==> src/rtl/updown_repeat_ctrl_pkg.sv <==
// Shared definitions for the up/down setpoint controller.
// Holds the step strobe codes, the FSM state encodings and a sizing helper.
// The sizing helper returns the repeat timer width.
package updown_repeat_ctrl_pkg;

  localparam logic [1:0] SEL_NONE = 2'b00;
  localparam logic [1:0] SEL_UP   = 2'b01;
  localparam logic [1:0] SEL_DN   = 2'b10;

  typedef enum logic [2:0] {
    IDLE     = 3'd0,
    UP_CHK   = 3'd1,
    UP_INC   = 3'd2,
    UP_HOLD  = 3'd3,
    DN_CHK   = 3'd4,
    DN_INC   = 3'd5,
    DN_HOLD  = 3'd6,
    WAIT_REL = 3'd7
  } state_e;

  function automatic int unsigned max_u(input int unsigned a, input int unsigned b);
    return (a > b) ? a : b;
  endfunction

  // Timer width is at least 1 bit, so that HOLD_CYCLES = REPEAT_CYCLES = 1 still
  // gives a legal vector.
  function automatic int unsigned timer_width(input int unsigned hold_c,
                                              input int unsigned rep_c);
    int unsigned w;
    w = $clog2(max_u(hold_c, rep_c));
    return (w < 1) ? 1 : w;
  endfunction

endpackage

==> src/rtl/updown_repeat_ctrl_timer.sv <==
// Loadable down-counter that paces auto-repeat steps.
// Ports:
//   clk, rst  - clock and synchronous active-high reset.
//   ena       - clock enable; the count holds while it is low.
//   load      - load load_val on the next enabled edge.
//   load_val  - value to load.
//   zero      - combinational: the count is zero.
// The counter stops at zero. It never wraps.
module repeat_timer #(
  parameter int unsigned CNT_W = 1
) (
  input  logic             clk,
  input  logic             rst,
  input  logic             ena,
  input  logic             load,
  input  logic [CNT_W-1:0] load_val,
  output logic             zero
);

  logic [CNT_W-1:0] cnt_q;

  // Count register: load has priority over the decrement.
  always_ff @(posedge clk) begin
    if (rst) begin
      cnt_q <= '0;
    end else if (ena) begin
      if (load) begin
        cnt_q <= load_val;
      end else if (cnt_q != '0) begin
        cnt_q <= cnt_q - CNT_W'(1);
      end
    end
  end

  assign zero = (cnt_q == '0);

endmodule

==> src/rtl/updown_repeat_ctrl.sv <==
// Up/down setpoint controller with saturation and press-and-hold auto-repeat.
// Ports:
//   clk, rst      - clock and synchronous active-high reset.
//   ena           - clock enable; while it is low, all state freezes and sel reads 00.
//   xu, xd        - level up/down requests. These are already debounced.
//   y             - registered setpoint.
//   sel           - step strobe: 01 up, 10 down, 00 none.
//   at_max/at_min - combinational limit flags on y.
module updown_repeat_ctrl
  import updown_repeat_ctrl_pkg::*;
#(
  parameter int unsigned WIDTH         = 7,
  parameter int unsigned MIN_VAL       = 0,
  parameter int unsigned MAX_VAL       = 100,
  parameter int unsigned RESET_VAL     = 0,
  parameter int unsigned STEP          = 1,
  parameter int unsigned HOLD_CYCLES   = 50_000_000,
  parameter int unsigned REPEAT_CYCLES = 10_000_000
) (
  input  logic             clk,
  input  logic             rst,
  input  logic             ena,
  input  logic             xu,
  input  logic             xd,
  output logic [WIDTH-1:0] y,
  output logic [1:0]       sel,
  output logic             at_max,
  output logic             at_min
);

  localparam int unsigned TW = timer_width(HOLD_CYCLES, REPEAT_CYCLES);
  localparam int unsigned EW = WIDTH + 1;

  if (MIN_VAL > RESET_VAL || RESET_VAL > MAX_VAL ||
      64'(MAX_VAL) >= (64'd1 << WIDTH) || STEP == 0 ||
      HOLD_CYCLES == 0 || REPEAT_CYCLES == 0) begin : g_bad_params
    $error("updown_repeat_ctrl: illegal parameter combination");
  end

  state_e         state_q;
  logic [WIDTH-1:0] y_q;
  logic           first_q;
  logic [1:0]     req;
  logic           timer_load;
  logic [TW-1:0]  timer_val;
  logic           timer_zero;

  // Saturating step values. The extra bit keeps y+STEP from wrapping.
  logic [EW-1:0]    y_ext;
  logic [EW-1:0]    y_up_sum;
  logic [EW-1:0]    y_dn_diff;
  logic [WIDTH-1:0] y_up_d;
  logic [WIDTH-1:0] y_dn_d;

  assign req       = {xd, xu};
  assign y_ext     = {1'b0, y_q};
  assign y_up_sum  = y_ext + EW'(STEP);
  assign y_dn_diff = y_ext - EW'(STEP);
  assign y_up_d    = (y_up_sum > EW'(MAX_VAL)) ? WIDTH'(MAX_VAL) : y_up_sum[WIDTH-1:0];
  assign y_dn_d    = (y_ext < (EW'(MIN_VAL) + EW'(STEP))) ? WIDTH'(MIN_VAL)
                                                          : y_dn_diff[WIDTH-1:0];

  // The timer is reloaded at every step. The first step of a press uses the
  // longer hold delay.
  assign timer_load = (state_q == UP_INC) || (state_q == DN_INC);
  assign timer_val  = first_q ? TW'(HOLD_CYCLES - 1) : TW'(REPEAT_CYCLES - 1);

  repeat_timer #(
    .CNT_W (TW)
  ) u_timer (
    .clk      (clk),
    .rst      (rst),
    .ena      (ena),
    .load     (timer_load),
    .load_val (timer_val),
    .zero     (timer_zero)
  );

  // Control FSM, first-step flag and setpoint register.
  always_ff @(posedge clk) begin
    if (rst) begin
      state_q <= IDLE;
      y_q     <= WIDTH'(RESET_VAL);
      first_q <= 1'b0;
    end else if (ena) begin
      case (state_q)
        IDLE: begin
          if (req == 2'b01) begin
            state_q <= UP_CHK;
            first_q <= 1'b1;
          end else if (req == 2'b10) begin
            state_q <= DN_CHK;
            first_q <= 1'b1;
          end
        end
        UP_CHK:   state_q <= (y_q == WIDTH'(MAX_VAL)) ? WAIT_REL : UP_INC;
        UP_INC: begin
          y_q     <= y_up_d;
          first_q <= 1'b0;
          state_q <= UP_HOLD;
        end
        UP_HOLD: begin
          if (req != 2'b01)   state_q <= WAIT_REL;
          else if (timer_zero) state_q <= UP_CHK;
        end
        DN_CHK:   state_q <= (y_q == WIDTH'(MIN_VAL)) ? WAIT_REL : DN_INC;
        DN_INC: begin
          y_q     <= y_dn_d;
          first_q <= 1'b0;
          state_q <= DN_HOLD;
        end
        DN_HOLD: begin
          if (req != 2'b10)   state_q <= WAIT_REL;
          else if (timer_zero) state_q <= DN_CHK;
        end
        WAIT_REL: if (req == 2'b00) state_q <= IDLE;
        default:  state_q <= IDLE;
      endcase
    end
  end

  // Moore strobe decode. The strobe is masked while the clock enable is low.
  always_comb begin
    sel = SEL_NONE;
    if (ena) begin
      if (state_q == UP_INC)      sel = SEL_UP;
      else if (state_q == DN_INC) sel = SEL_DN;
    end
  end

  assign y      = y_q;
  assign at_max = (y_q == WIDTH'(MAX_VAL));
  assign at_min = (y_q == WIDTH'(MIN_VAL));

endmodule

==> config.mk <==
export PLATFORM = asap7
export DESIGN_NAME = updown_repeat_ctrl
export DESIGN_NICKNAME = d
export VERILOG_FILES = /design/src/rtl/updown_repeat_ctrl_pkg.sv /design/src/rtl/updown_repeat_ctrl_timer.sv /design/src/rtl/updown_repeat_ctrl.sv
export SDC_FILE = /design/constraint.sdc
export NUM_CORES = 1
export LEC_CHECK = 0
export BUFFER_PORTS_ARGS = -buffer_cell BUFx2_ASAP7_75t_R
export CAP_MARGIN = 20
export CORE_ASPECT_RATIO = 0.9
export CORE_MARGIN = 1.5
export CORE_UTILIZATION = 53
export CORNER = TC
export DETAILED_ROUTE_END_ITERATION = 8
export HOLD_SLACK_MARGIN = 6.0
export PLACE_DENSITY = 0.72
export SYNTH_ARGS = -nofsm -noshare
export SYNTH_HDL_FRONTEND = slang
export SYNTH_SLANG_ARGS = --single-unit
==> constraint.sdc <==
# times in ps, capacitances in fF
create_clock -name clk -period 929 [get_ports clk]
set_input_delay 139.35 -clock clk [delete_from_list [all_inputs] [get_ports clk]]
set_output_delay 139.35 -clock clk [all_outputs]
set_load 1 [all_outputs]
======== After elaboration in Yosys (flattened, before gate mapping) ========
Cells that the tools add are included.
operators by class
  magnitude comparators ................... 2
  muxes and demuxes ....................... 22
  reductions and logical operators ........ 14
  equal/unequal tests ..................... 16
  add/subtract/negate cells ............... 3
operators by type and width
  operator                                                                          count
  26-bit two-way mux                                                                3
  26-bit zero test                                                                  1
  26-bit nonzero test                                                               1
  26-bit by 1-bit subtractor with 26-bit output (second input constant)             1
  3-bit two-way mux                                                                 8
  3-bit one-hot mux with 8 select lines                                             1
  7-bit two-way mux                                                                 2
  7-bit one-hot mux with 2 select lines                                             1
  3-bit equality test (second input constant)                                       4
  3-bit inequality test (second input constant)                                     3
  7-bit by 1-bit adder with 8-bit output (second input constant)                    1
  8-bit by 7-bit greater-than comparator with 1-bit output (second input constant)  1
  2-bit two-way mux                                                                 4
  7-bit equality test (second input constant)                                       1
  7-bit zero test                                                                   1
  7-bit by 1-bit < comparator with 1-bit output (second input constant)             1
  7-bit by 1-bit subtractor with 7-bit output (second input constant)               1
  3-bit by 2-bit equality test with 1-bit output (second input constant)            2
  2-bit nonzero test                                                                3
  5-bit AND reduction                                                               1
  2-bit inequality test (second input constant)                                     2
  2-bit AND reduction                                                               2
  3-bit by 1-bit equality test with 1-bit output (second input constant)            1
  3-bit zero test                                                                   1
  9 further kinds                                                                   10
storage, ports and cells
  bits in registers ....................... 37
  word-level logic and storage cells ...... 61

======== Depth between registers and ports, before layout ========
Gate-level depths: netlist of run 1.
  word-level depth ........................ 4
  gate-level depth with buffers ........... 8
  depth with buffers taken out ............ 6

======== Hierarchy ========
From an unflattened synthesis of run 1, not the netlist that was laid out.
second synthesis, totals
  cells, all modules ...................... 345
  area, all modules ....................... 41.961 um^2
by module, submodules not included
  module              seq. area each (um^2)  cells each  times used  area each (um^2)
  repeat_timer        7.582                  217         1           26.915
  updown_repeat_ctrl  3.208                  128         1           15.047

======== Least setup slack after synthesis of run 1 ========
No wires, ideal clock.
  path type ............................... input -> register
  from .................................... input port ena
  to ...................................... register u_timer.cnt_q[24]
  data arrival time ....................... 352.9 ps
  stages .................................. 8
  setup slack ............................. 558.2 ps
  cells stage by stage .................... BUFx3 > AND4x1 > BUFx2 > AO21x1 > OR2x4 > BUFx4f > AND4x1 > OA21x2
between the ends
  longest elaborated chain between the ends .. 1
ends and longest elaborated chain
  item                           line                            RTL
  start: declaration             updown_repeat_ctrl.sv:22        input logic ena,
  2-bit AND reduction (no line)  -
  end signal: assignment         updown_repeat_ctrl_timer.sv:28  cnt_q <= load_val;
  end signal: assignment         updown_repeat_ctrl_timer.sv:30  cnt_q <= cnt_q - CNT_W'(1);
  end: declaration               updown_repeat_ctrl_timer.sv:20  logic [CNT_W-1:0] cnt_q;
Every way passes these cells.
A chain may end at the register's enable or synchronous reset.

======== Worst setup path in the final report of run 1 ========
  from .................................... register state_q[2]
  to ...................................... output port sel[1]
between the ends
  longest elaborated chain between the ends .. 4
  elaborated cells between the ends (all ways) .. 5
  classes of those cells .................. eq/ne: 2; mux: 3
ends and longest elaborated chain
  item                      line                       RTL
  start: declaration        updown_repeat_ctrl.sv:40   state_e state_q;
  start signal: assignment  updown_repeat_ctrl.sv:96   UP_CHK: state_q <= (y_q == WIDTH'(MAX_VAL)) ? WAIT_REL : UP_INC;
  start signal: assignment  updown_repeat_ctrl.sv:106  DN_CHK: state_q <= (y_q == WIDTH'(MIN_VAL)) ? WAIT_REL : DN_INC;
  3-bit equality test       updown_repeat_ctrl.sv:127  else if (state_q == DN_INC) sel = SEL_DN;
  2-bit two-way mux         updown_repeat_ctrl.sv:127
  2-bit two-way mux (*)     updown_repeat_ctrl.sv:126  if (state_q == UP_INC) sel = SEL_UP;
  2-bit two-way mux (*)     updown_repeat_ctrl.sv:125  if (ena) begin
  end: declaration          updown_repeat_ctrl.sv:26   output logic [1:0] sel,
Mark *: on every way between the ends. The rest lies on a longest branch, timed or not.

==> results of run 1 <==
[critical path, cell delays in order (launching register included)]
cell and delay (ps):
DFFHQNx1 95, INVx1 45, AND3x1 64, AND2x2 34, BUFx2 19
[per-stage QoR]
stage	power [uW]	worst slack [ps]	cell area, sq um
2_1_floorplan	182	558	39.0
3_3_place_gp	187	497	39.7
5_1_grt	222	466	40.4
6_report	215	475	40.4
4_1_cts	214	479	40.4
3_5_place_dp	188	494	39.7
[logic make-up (layout without fill, tap and decap cells)]
| family | count (synthesis) | after routing |
|---|---|---|
| simple gates | 128 | 128 |
| flops | 37 | 37 |
| buf+inv | 53 | 54 |
| compound gates | 99 | 99 |
| xor+xnor | 4 | 4 |
[Yosys cell counts (2+ instances only)]
cell type and n:
OR3x1 9, AND2x2 16, NAND3x1 4, BUFx2 12, NAND2x1 16, BUFx3 3
AND4x2 5, AO22x1 3, OR2x2 2, OR4x1 5, DFFHQNx1 37, AOI21x1 9
AOI211x1 11, AND5x1 6, INVx1 31, AO21x1 28, OR2x4 2, OA21x2 13
OA211x2 10, AO32x1 6, BUFx6f 3, AND4x1 18, BUFx4f 4, AND5x2 2
OAI21x1 14, XNOR2x2 2, NOR2x1 10, AND3x1 32
[sequential cells by signal, summed over array words and instances (netlist names)]
| name | count |
|---|---|
| u_timer.cnt_q | 26 |
| y | 7 |
| state_q | 3 |
| first_q | 1 |
[metal layers]
layer | vias to the layer above | share of wire (%)
M7 | - | 0
M6 | 0 | 0
M5 | 0 | 1.8
M4 | 16 | 7.1
M3 | 152 | 47
M2 | 1610 | 44
M1 | 1177 | -
[area by class of cell]
class / instances / area (sq um) / area share [%]
Inverter: 31 / 1.36 / 3.35
Tap cell: 58 / 1.69 / 4.18
Clock inverter: 2 / 0.146 / 0.361
Sequential cell: 37 / 10.8 / 26.7
Clock buffer: 6 / 0.569 / 1.41
Multi-Input combinational cell: 231 / 24.8 / 61.3
Timing Repair Buffer: 15 / 1.09 / 2.71
[final timing paths]
check	from	to	slack (ps)
setup / recovery	state_q[2]$_SDFFE_PP0P_	sel[1]	475
hold / removal	u_timer.cnt_q[4]$_SDFFE_PP0P_	u_timer.cnt_q[4]$_SDFFE_PP0P_	65
setup reg to reg	state_q[2]$_SDFFE_PP0P_	u_timer.cnt_q[21]$_SDFFE_PP0P_	494
hold reg to reg	u_timer.cnt_q[4]$_SDFFE_PP0P_	u_timer.cnt_q[4]$_SDFFE_PP0P_	65
[power breakdown]
group	internal (uW)	leakage [uW]	switching, uW
registers	64.2	0.00824	16.2
clock network	10.9	0.000801	17.0
logic	50.9	0.0265	55.3
==> flow_metrics.env, run 1 <==
export IMPL_status="finished clean"
export IMPL_synth_fa_ha_area_share_pct=0
export IMPL_final_util_pct=57.2
export IMPL_worstMarginPinSlew_ps=178
export IMPL_final_nets=326
export IMPL_cts_sinks=37
export IMPL_synth_nets=326
export IMPL_final_cell_mix="DFFHQNx1, AND3x1, INVx1"
export IMPL_cp_required_ps=790
export IMPL_vias_per_cell=7.78
export IMPL_num_vias=2955
export IMPL_hold_viol=0
export IMPL_fin_hold_ws_ps=64.8
export IMPL_insertion_delay_ps=55
export IMPL_final_setup_viol_count=0
export IMPL_area_growth_pct=3.74
export IMPL_finalWirelength_um=742
export IMPL_finClkSkew_ps=5.73
export IMPL_io_pins=16
export IMPL_synth_area_sq_um=39.0
export IMPL_async_flop_share_pct=0
export IMPL_dr_wl_m4_um=53
export IMPL_ys_warn_count=1
export IMPL_synthXorXnorAreaFrac_pct=1.68
export IMPL_leakagePower_uw=0.0355
export IMPL_synth_area_leaders="DFFHQNx1, AND3x1, AO21x1"
export IMPL_hold_path_depth=1
export IMPL_hold_path_class="flip-flop to flip-flop"
export IMPL_clockRootBuffer="BUFx2"
export IMPL_yosysUniqueCellTypes=36
export IMPL_die_w_um=12.0
export IMPL_grt_busiest_layer="M2"
export IMPL_firstDrtPassIters=3
export IMPL_synth_cells=321
export IMPL_h_tree_depth=2
export IMPL_grt_pass1_vias=2632
export IMPL_grt_max_degree=26
export IMPL_synth_simple_area_share_pct=32.4
export IMPL_num_rows=29
export IMPL_wl_m3_um=350
export IMPL_ant_nets=0
export IMPL_cts_tree="built"
export IMPL_diodes=0
export IMPL_slew_headroom_pct=44.4
export IMPL_drive_gt1_share_pct=24.5
export IMPL_grt_pass1_wl_um=1220
export IMPL_final_max_slew_viol_count=0
export IMPL_postCtsSetupRepairBufs=0
export IMPL_crit_type="flip-flop to primary output"
export IMPL_wl_per_cell_um=1.95
export IMPL_ys_seq_area_share_pct=27.7
export IMPL_rsz0062_at_grt="no"
export IMPL_start_util_pct=55.2
export IMPL_final_common_cell="DFFHQNx1"
export IMPL_synth_compound_area_share_pct=29.5
export IMPL_cts_buffers=5
export IMPL_period_share_pct=48.9
export IMPL_yosys_area_top_type="DFFHQNx1"
export IMPL_clockBufferDepth=2
export IMPL_path_clk_slew_ps=38
export IMPL_cts_resized=0
export IMPL_crit_path_start_kind="flip-flop"
export IMPL_ys_ff_latch=37
export IMPL_fin_crit_ps=454
export IMPL_stdcell_count=380
export IMPL_synth_comb_area_leader="simple AND/OR/NAND/NOR gates"
export IMPL_grt_use_m3_pct=12.8
export IMPL_crit_path_max_fanout=13
export IMPL_fin_setup_tns_ps=0
export IMPL_worstRegToRegCells=6
export IMPL_hpwl_um=512
export IMPL_arrival_ps=315
export IMPL_overflow=0
export IMPL_nFillCells=381
export IMPL_core_area_sq_um=70.6
export IMPL_grt_use_m4_pct=1.66
export IMPL_end_kind="primary output"
export IMPL_cts_hold_buf=0
export IMPL_fmaxAchievable_mhz=2200
export IMPL_globalRoutem2Util_pct=16.4
export IMPL_drc=0
export IMPL_die_h_um=11.1
export IMPL_routabilityCongestion=0.547
export IMPL_numPortBuffers=15
export IMPL_wl_m2_um=324
export IMPL_maxCapViolCount=0
export IMPL_synth_avg_cell_area_sq_um=0.121
export IMPL_synth_top_cell_area_share_pct=27.7
export IMPL_synth_ff_type="DFFHQNx1"
export IMPL_dp_cells=372
export IMPL_dieArea_sq_um=134
export IMPL_p_per_area_nw_per_um2=5310
export IMPL_drtIter0Drc=69
export IMPL_grt_use_total_pct=6.69
export IMPL_vdd_ir_drop_worst_uv=1350
Note: power is estimated with default switching activity, not from simulation.
==> inputs of run 2 (changes only) <==
Settings changed: PLACE_DENSITY 0.72 to 0.74.
Clock period 929 ps to 410 ps, I/O delays scaled along.
==> run 2 against run 1 <==
Critical path depth up 2; cell count up 1.1%; sequential share of layout area down 0.18 points; clock power up 93%; core utilization up 0.39 points; register-to-register slack worse by 430 ps; sequential cell count unchanged; non-clock buffer count up 5; highest routed layer unchanged.
==> flow_metrics.env, run 2 (same netlist as run 1, synthesis figures left out) <==
export IMPL_vdd_ir_drop_worst_uv=3580
export IMPL_pre_cts_slack_ps=67.9
export IMPL_start_util_pct=55.2
export IMPL_firstDrtPassIters=3
export IMPL_total_power_uw=479
export IMPL_num_rows=29
export IMPL_finalWirelength_um=742
export IMPL_switching_share_pct=41.1
export IMPL_postCtsSetupRepairBufs=0
export IMPL_critical_path_max_stage_delay_ps=63
export IMPL_multiInputGateArea_sq_um=24.8
export IMPL_hold_path_class="primary input to flip-flop"
export IMPL_maxCapViolCount=0
export IMPL_dp_cells=377
export IMPL_stdcell_count=384
export IMPL_drive_gt1_share_pct=25.5
export IMPL_drtIter0Drc=87
export IMPL_cts_sinks=37
export IMPL_crit_chain="INVx1, AND3x1, NOR2x1, AND2x2, OA211x2, AOI211x1"
export IMPL_r2r_slack_ps=63
export IMPL_crit_type="flip-flop to flip-flop"
export IMPL_fin_setup_tns_ps=0
export IMPL_worstMarginPinSlew_ps=170
export IMPL_grt_pass1_vias=2680
export IMPL_overflow=0
export IMPL_h_tree_depth=2
export IMPL_crit_path_max_fanout=15
export IMPL_final_setup_viol_count=0
export IMPL_dieArea_sq_um=134
export IMPL_vias_per_cell=7.86
export IMPL_largest_register="u_timer.cnt_q"
export IMPL_crit_path_start_kind="flip-flop"
export IMPL_clockBufferDepth=2
export IMPL_slew_headroom_pct=46.9
export IMPL_switching_power_uw=197
export IMPL_final_nets=331
export IMPL_fmaxAchievable_mhz=2880
export IMPL_final_cell_mix="DFFHQNx1, AND3x1, INVx1"
export IMPL_core_area_sq_um=70.6
export IMPL_end_kind="flip-flop"
export IMPL_clockRootBuffer="BUFx2"
export IMPL_insertion_delay_ps=53
export IMPL_period_share_pct=84.7
export IMPL_drc=0
export IMPL_num_vias=3020
export IMPL_die_h_um=11.1
export IMPL_final_max_slew_viol_count=0
export IMPL_rsz0062_at_grt="no"
export IMPL_diodes=0
export IMPL_nFillCells=411
export IMPL_internal_power_uw=282
export IMPL_setup_slack_ps=62.6
export IMPL_wl_per_cell_um=1.93
export IMPL_slowest_stage="AND3x1"
export IMPL_arrival_ps=385
export IMPL_cts_buffers=5
export IMPL_io_pins=16
export IMPL_hold_path_depth=3
export IMPL_cts_tree="built"
export IMPL_combPwrFrac_pct=51.2
export IMPL_finClkSkew_ps=4.87
export IMPL_worstRegToRegCells=6
export IMPL_final_seq_area_sq_um=10.8
export IMPL_status="finished clean"
export IMPL_cts_resized=0
export IMPL_final_common_cell="DFFHQNx1"
export IMPL_hpwl_um=529
export IMPL_numPortBuffers=15
export IMPL_grt_pass1_wl_um=1230
export IMPL_routabilityCongestion=0.550
export IMPL_leakagePower_uw=0.0361
export IMPL_ant_nets=0
export IMPL_cts_hold_buf=0
export IMPL_clkPwrFrac_pct=11.3
export IMPL_power_frac_seq_pct=37.5
export IMPL_grt_use_total_pct=6.75
export IMPL_die_w_um=12.0
export IMPL_largest_reg_flops=26
export IMPL_hold_viol=0
export IMPL_cp_required_ps=447
export IMPL_path_clk_slew_ps=35
export IMPL_p_per_area_nw_per_um2=11800
export IMPL_area_growth_pct=4.45
export IMPL_fin_crit_ps=347
export IMPL_grt_max_degree=26
[run 2: metrics by stage]
stage / util [%] / hold WS, ps / instance area, sq um
3_3_place_gp: 56.8 / 64.6 / 40.1
5_1_grt: 57.6 / 49.1 / 40.7
3_5_place_dp: 56.8 / 65.0 / 40.1
4_1_cts: 57.6 / 49.4 / 40.7
6_report: 57.6 / 49.2 / 40.7
2_1_floorplan: - / 62.2 / 39.0
[run 2: final cells by class]
class                      count  share of cell area, %
sequential                    37                   26.5
inverter                      31                   3.33
tap                           58                   4.16
multi-input combinational    231                   60.9
clock buffer                   7                   1.36
timing repair buffer          20                   3.76
[run 2: power by group through the flow]
stage	Sequential, uW	Clock [uW]	Combinational (uW)
CTS	179	54.4	244
global placement	184	0	241
global route	182	57.7	256
detailed placement	184	0	244
floorplan	175	0	237
finish	180	53.9	245
[run 2: worst max-delay path, delay by kind of cell, from the launching register on]
| kind | cells | cell delay [ps] |
|---|---|---|
| AOI/OAI and AO/OA | 2 | 67 |
| buffers and inverters | 1 | 31 |
| and+or+nand+nor | 3 | 167 |
| DFF | 1 | 59 |
[run 2: final timing paths]
path | start | end
worst min register to register | u_timer.cnt_q[4]$_SDFFE_PP0P_ | u_timer.cnt_q[4]$_SDFFE_PP0P_
worst max register to register | state_q[0]$_SDFFE_PP0P_ | u_timer.cnt_q[12]$_SDFFE_PP0P_
worst min-delay path | ena | u_timer.cnt_q[24]$_SDFFE_PP0P_
worst max-delay path | state_q[0]$_SDFFE_PP0P_ | u_timer.cnt_q[12]$_SDFFE_PP0P_
[run 2: layer usage]
metal / wire, um / track usage [%] / up-vias
M2: 313 / 16.6 / 1650
M4: 72 / 1.75 / 20
M7: 0 / 0 / -
M3: 342 / 12.8 / 164
M1: - / - / 1186
M6: 0 / 0 / 0
M5: 13 / 1.39 / 0
==> inputs of run 3 (changes only) <==
Settings changed: PLACE_DENSITY 0.74 to 0.72.
Clock period 410 ps to 360 ps, I/O delays scaled along.
==> run 3 against run 2 <==
First-iteration DRC count is 13% higher; critical path depth unchanged; fmax is 5.8% higher; clock power rose by 12%; sequential share of layout area decreased by 0.34 points; largest power group unchanged.
==> flow_metrics.env, run 3 (same netlist as run 1, synthesis figures left out) <==
export IMPL_numPortBuffers=15
export IMPL_postCtsSetupRepairBufs=0
export IMPL_maxCapViolCount=0
export IMPL_cts_buffers=5
export IMPL_die_h_um=11.1
export IMPL_dp_cells=383
export IMPL_nFillCells=413
export IMPL_clkPwrFrac_pct=11.0
export IMPL_hold_path_depth=3
export IMPL_hold_viol=0
export IMPL_fin_crit_ps=328
export IMPL_vdd_ir_drop_worst_uv=3600
export IMPL_rsz0062_at_grt="no"
export IMPL_core_area_sq_um=70.6
export IMPL_grt_pass1_vias=2726
export IMPL_clockBufferDepth=2
export IMPL_cts_sinks=37
export IMPL_wl_per_cell_um=1.92
export IMPL_r2r_slack_ps=32
export IMPL_slowest_stage="DFFHQNx1"
export IMPL_combPwrFrac_pct=52.4
export IMPL_slew_headroom_pct=61.1
export IMPL_total_power_uw=551
export IMPL_drtIter0Drc=98
export IMPL_hpwl_um=548
export IMPL_power_frac_seq_pct=36.6
export IMPL_stdcell_count=390
export IMPL_r2r_end="u_timer.cnt_q[17]$_SDFFE_PP0P_"
export IMPL_end_kind="flip-flop"
export IMPL_switching_power_uw=225
export IMPL_vias_per_cell=7.78
export IMPL_crit_path_max_fanout=24
export IMPL_cp_required_ps=397
export IMPL_die_w_um=12.0
export IMPL_hp_start="ena"
export IMPL_final_cell_mix="DFFHQNx1, AND3x1, INVx1"
export IMPL_largest_reg_flops=26
export IMPL_cts_tree="built"
export IMPL_period_share_pct=91.2
export IMPL_critical_path_max_stage_delay_ps=74
export IMPL_start_util_pct=55.2
export IMPL_final_max_slew_viol_count=0
export IMPL_top_layer="M5"
export IMPL_cts_resized=0
export IMPL_dr_wl_m4_um=66
export IMPL_diodes=0
export IMPL_cp_num_buf_inv=0
export IMPL_cts_hold_buf=0
export IMPL_crit_chain="AND5x2, NAND3x1, OA31x2, OR2x4, OA211x2, AOI211x1"
export IMPL_worstMarginPinSlew_ps=125
export IMPL_critical_path_top_delay_family="simple AND/OR/NAND/NOR gates"
export IMPL_io_pins=16
export IMPL_insertion_delay_ps=54
export IMPL_multiInputGateArea_sq_um=24.8
export IMPL_firstDrtPassIters=4
export IMPL_num_rows=29
export IMPL_fin_setup_tns_ps=0
export IMPL_grt_pass1_wl_um=1230
export IMPL_path_clk_slew_ps=37
export IMPL_hold_path_class="primary input to flip-flop"
export IMPL_final_common_cell="DFFHQNx1"
export IMPL_wl_m3_um=358
export IMPL_leakagePower_uw=0.0369
export IMPL_r2r_start="u_timer.cnt_q[3]$_SDFFE_PP0P_"
export IMPL_num_vias=3036
export IMPL_drive_gt1_share_pct=26.8
export IMPL_final_nets=337
export IMPL_finalWirelength_um=750
export IMPL_dieArea_sq_um=134
export IMPL_clockRootBuffer="BUFx2"
export IMPL_crit_type="flip-flop to flip-flop"
export IMPL_area_growth_pct=5.80
export IMPL_switching_share_pct=40.9
export IMPL_drc=0
export IMPL_arrival_ps=366
export IMPL_grt_use_total_pct=6.87
export IMPL_ant_nets=0
export IMPL_overflow=0
export IMPL_grt_max_degree=25
export IMPL_final_seq_area_sq_um=10.8
export IMPL_routabilityCongestion=0.547
export IMPL_finClkSkew_ps=6.35
export IMPL_worstRegToRegCells=6
export IMPL_status="finished clean"
export IMPL_internal_power_uw=326
export IMPL_largest_register="u_timer.cnt_q"
export IMPL_fmaxAchievable_mhz=3050
export IMPL_final_setup_viol_count=0
export IMPL_crit_path_start_kind="flip-flop"
export IMPL_h_tree_depth=2
export IMPL_wl_m2_um=308
export IMPL_min_to="u_timer.cnt_q[24]$_SDFFE_PP0P_"
export IMPL_p_per_area_nw_per_um2=13400
==> run 3: cell types whose count changed in the layout (fill, tap and decap cells not counted) <==
| cell | delta |
|---|---|
| BUFx3 | +6 |
==> run 3: how the worst max path moves through the flow <==
stage,start,endpoint,slack (ps),cells after the start
2_1_floorplan,u_timer.cnt_q[3]$_SDFFE_PP0P_,u_timer.cnt_q[25]$_SDFFE_PP0P_,50,7
3_3_place_gp,u_timer.cnt_q[3]$_SDFFE_PP0P_,u_timer.cnt_q[22]$_SDFFE_PP0P_,42,6
3_5_place_dp,u_timer.cnt_q[3]$_SDFFE_PP0P_,u_timer.cnt_q[17]$_SDFFE_PP0P_,39,6
4_1_cts,u_timer.cnt_q[3]$_SDFFE_PP0P_,u_timer.cnt_q[17]$_SDFFE_PP0P_,33,6
5_1_grt,u_timer.cnt_q[3]$_SDFFE_PP0P_,u_timer.cnt_q[17]$_SDFFE_PP0P_,25,6
6_report,u_timer.cnt_q[3]$_SDFFE_PP0P_,u_timer.cnt_q[17]$_SDFFE_PP0P_,32,6
==> run 3: area by class of cell <==
cell class | instances | share of cell area [%]
Multi-Input combinational cell | 231 | 60.1
Clock buffer | 7 | 1.34
Sequential cell | 37 | 26.2
Timing Repair Buffer | 26 | 4.99
Tap cell | 58 | 4.10
Inverter | 31 | 3.29
==> run 3: per-layer routing <==
metal / vias up / GRT usage [%]
M7: - / 0
M6: 0 / 0
M5: 0 / 1.73
M4: 19 / 1.49
M3: 154 / 13.3
M2: 1665 / 16.7
M1: 1198 / -
==> run 3: worst min-delay path: cells and delay by family <==
family	cells	cell delay [ps]
buffers and inverters	1	26
AOI/OAI and AO/OA	2	33
==> run 3: power by group through the flow <==
stage	clock [uW]	sequential, uW	combinational (uW)
finish	60.5	202	289
global route	65.4	204	302
CTS	62.1	201	287
detailed placement	0	207	286
global placement	0	207	284
floorplan	0	199	270
==> run 3: metrics by stage <==
step / worst slack (ps) / hold slack [ps] / utilization (%) / cell area [sq um]
finish: 31.7 / 39.3 / 58.4 / 41.2
detailed placement: 38.9 / 65.7 / 57.6 / 40.7
global route: 25.1 / 38.1 / 58.4 / 41.2
floorplan: 50.4 / 62.2 / - / 39.0
CTS: 33.5 / 39.7 / 58.4 / 41.2
global placement: 42.2 / 64.7 / 57.6 / 40.7
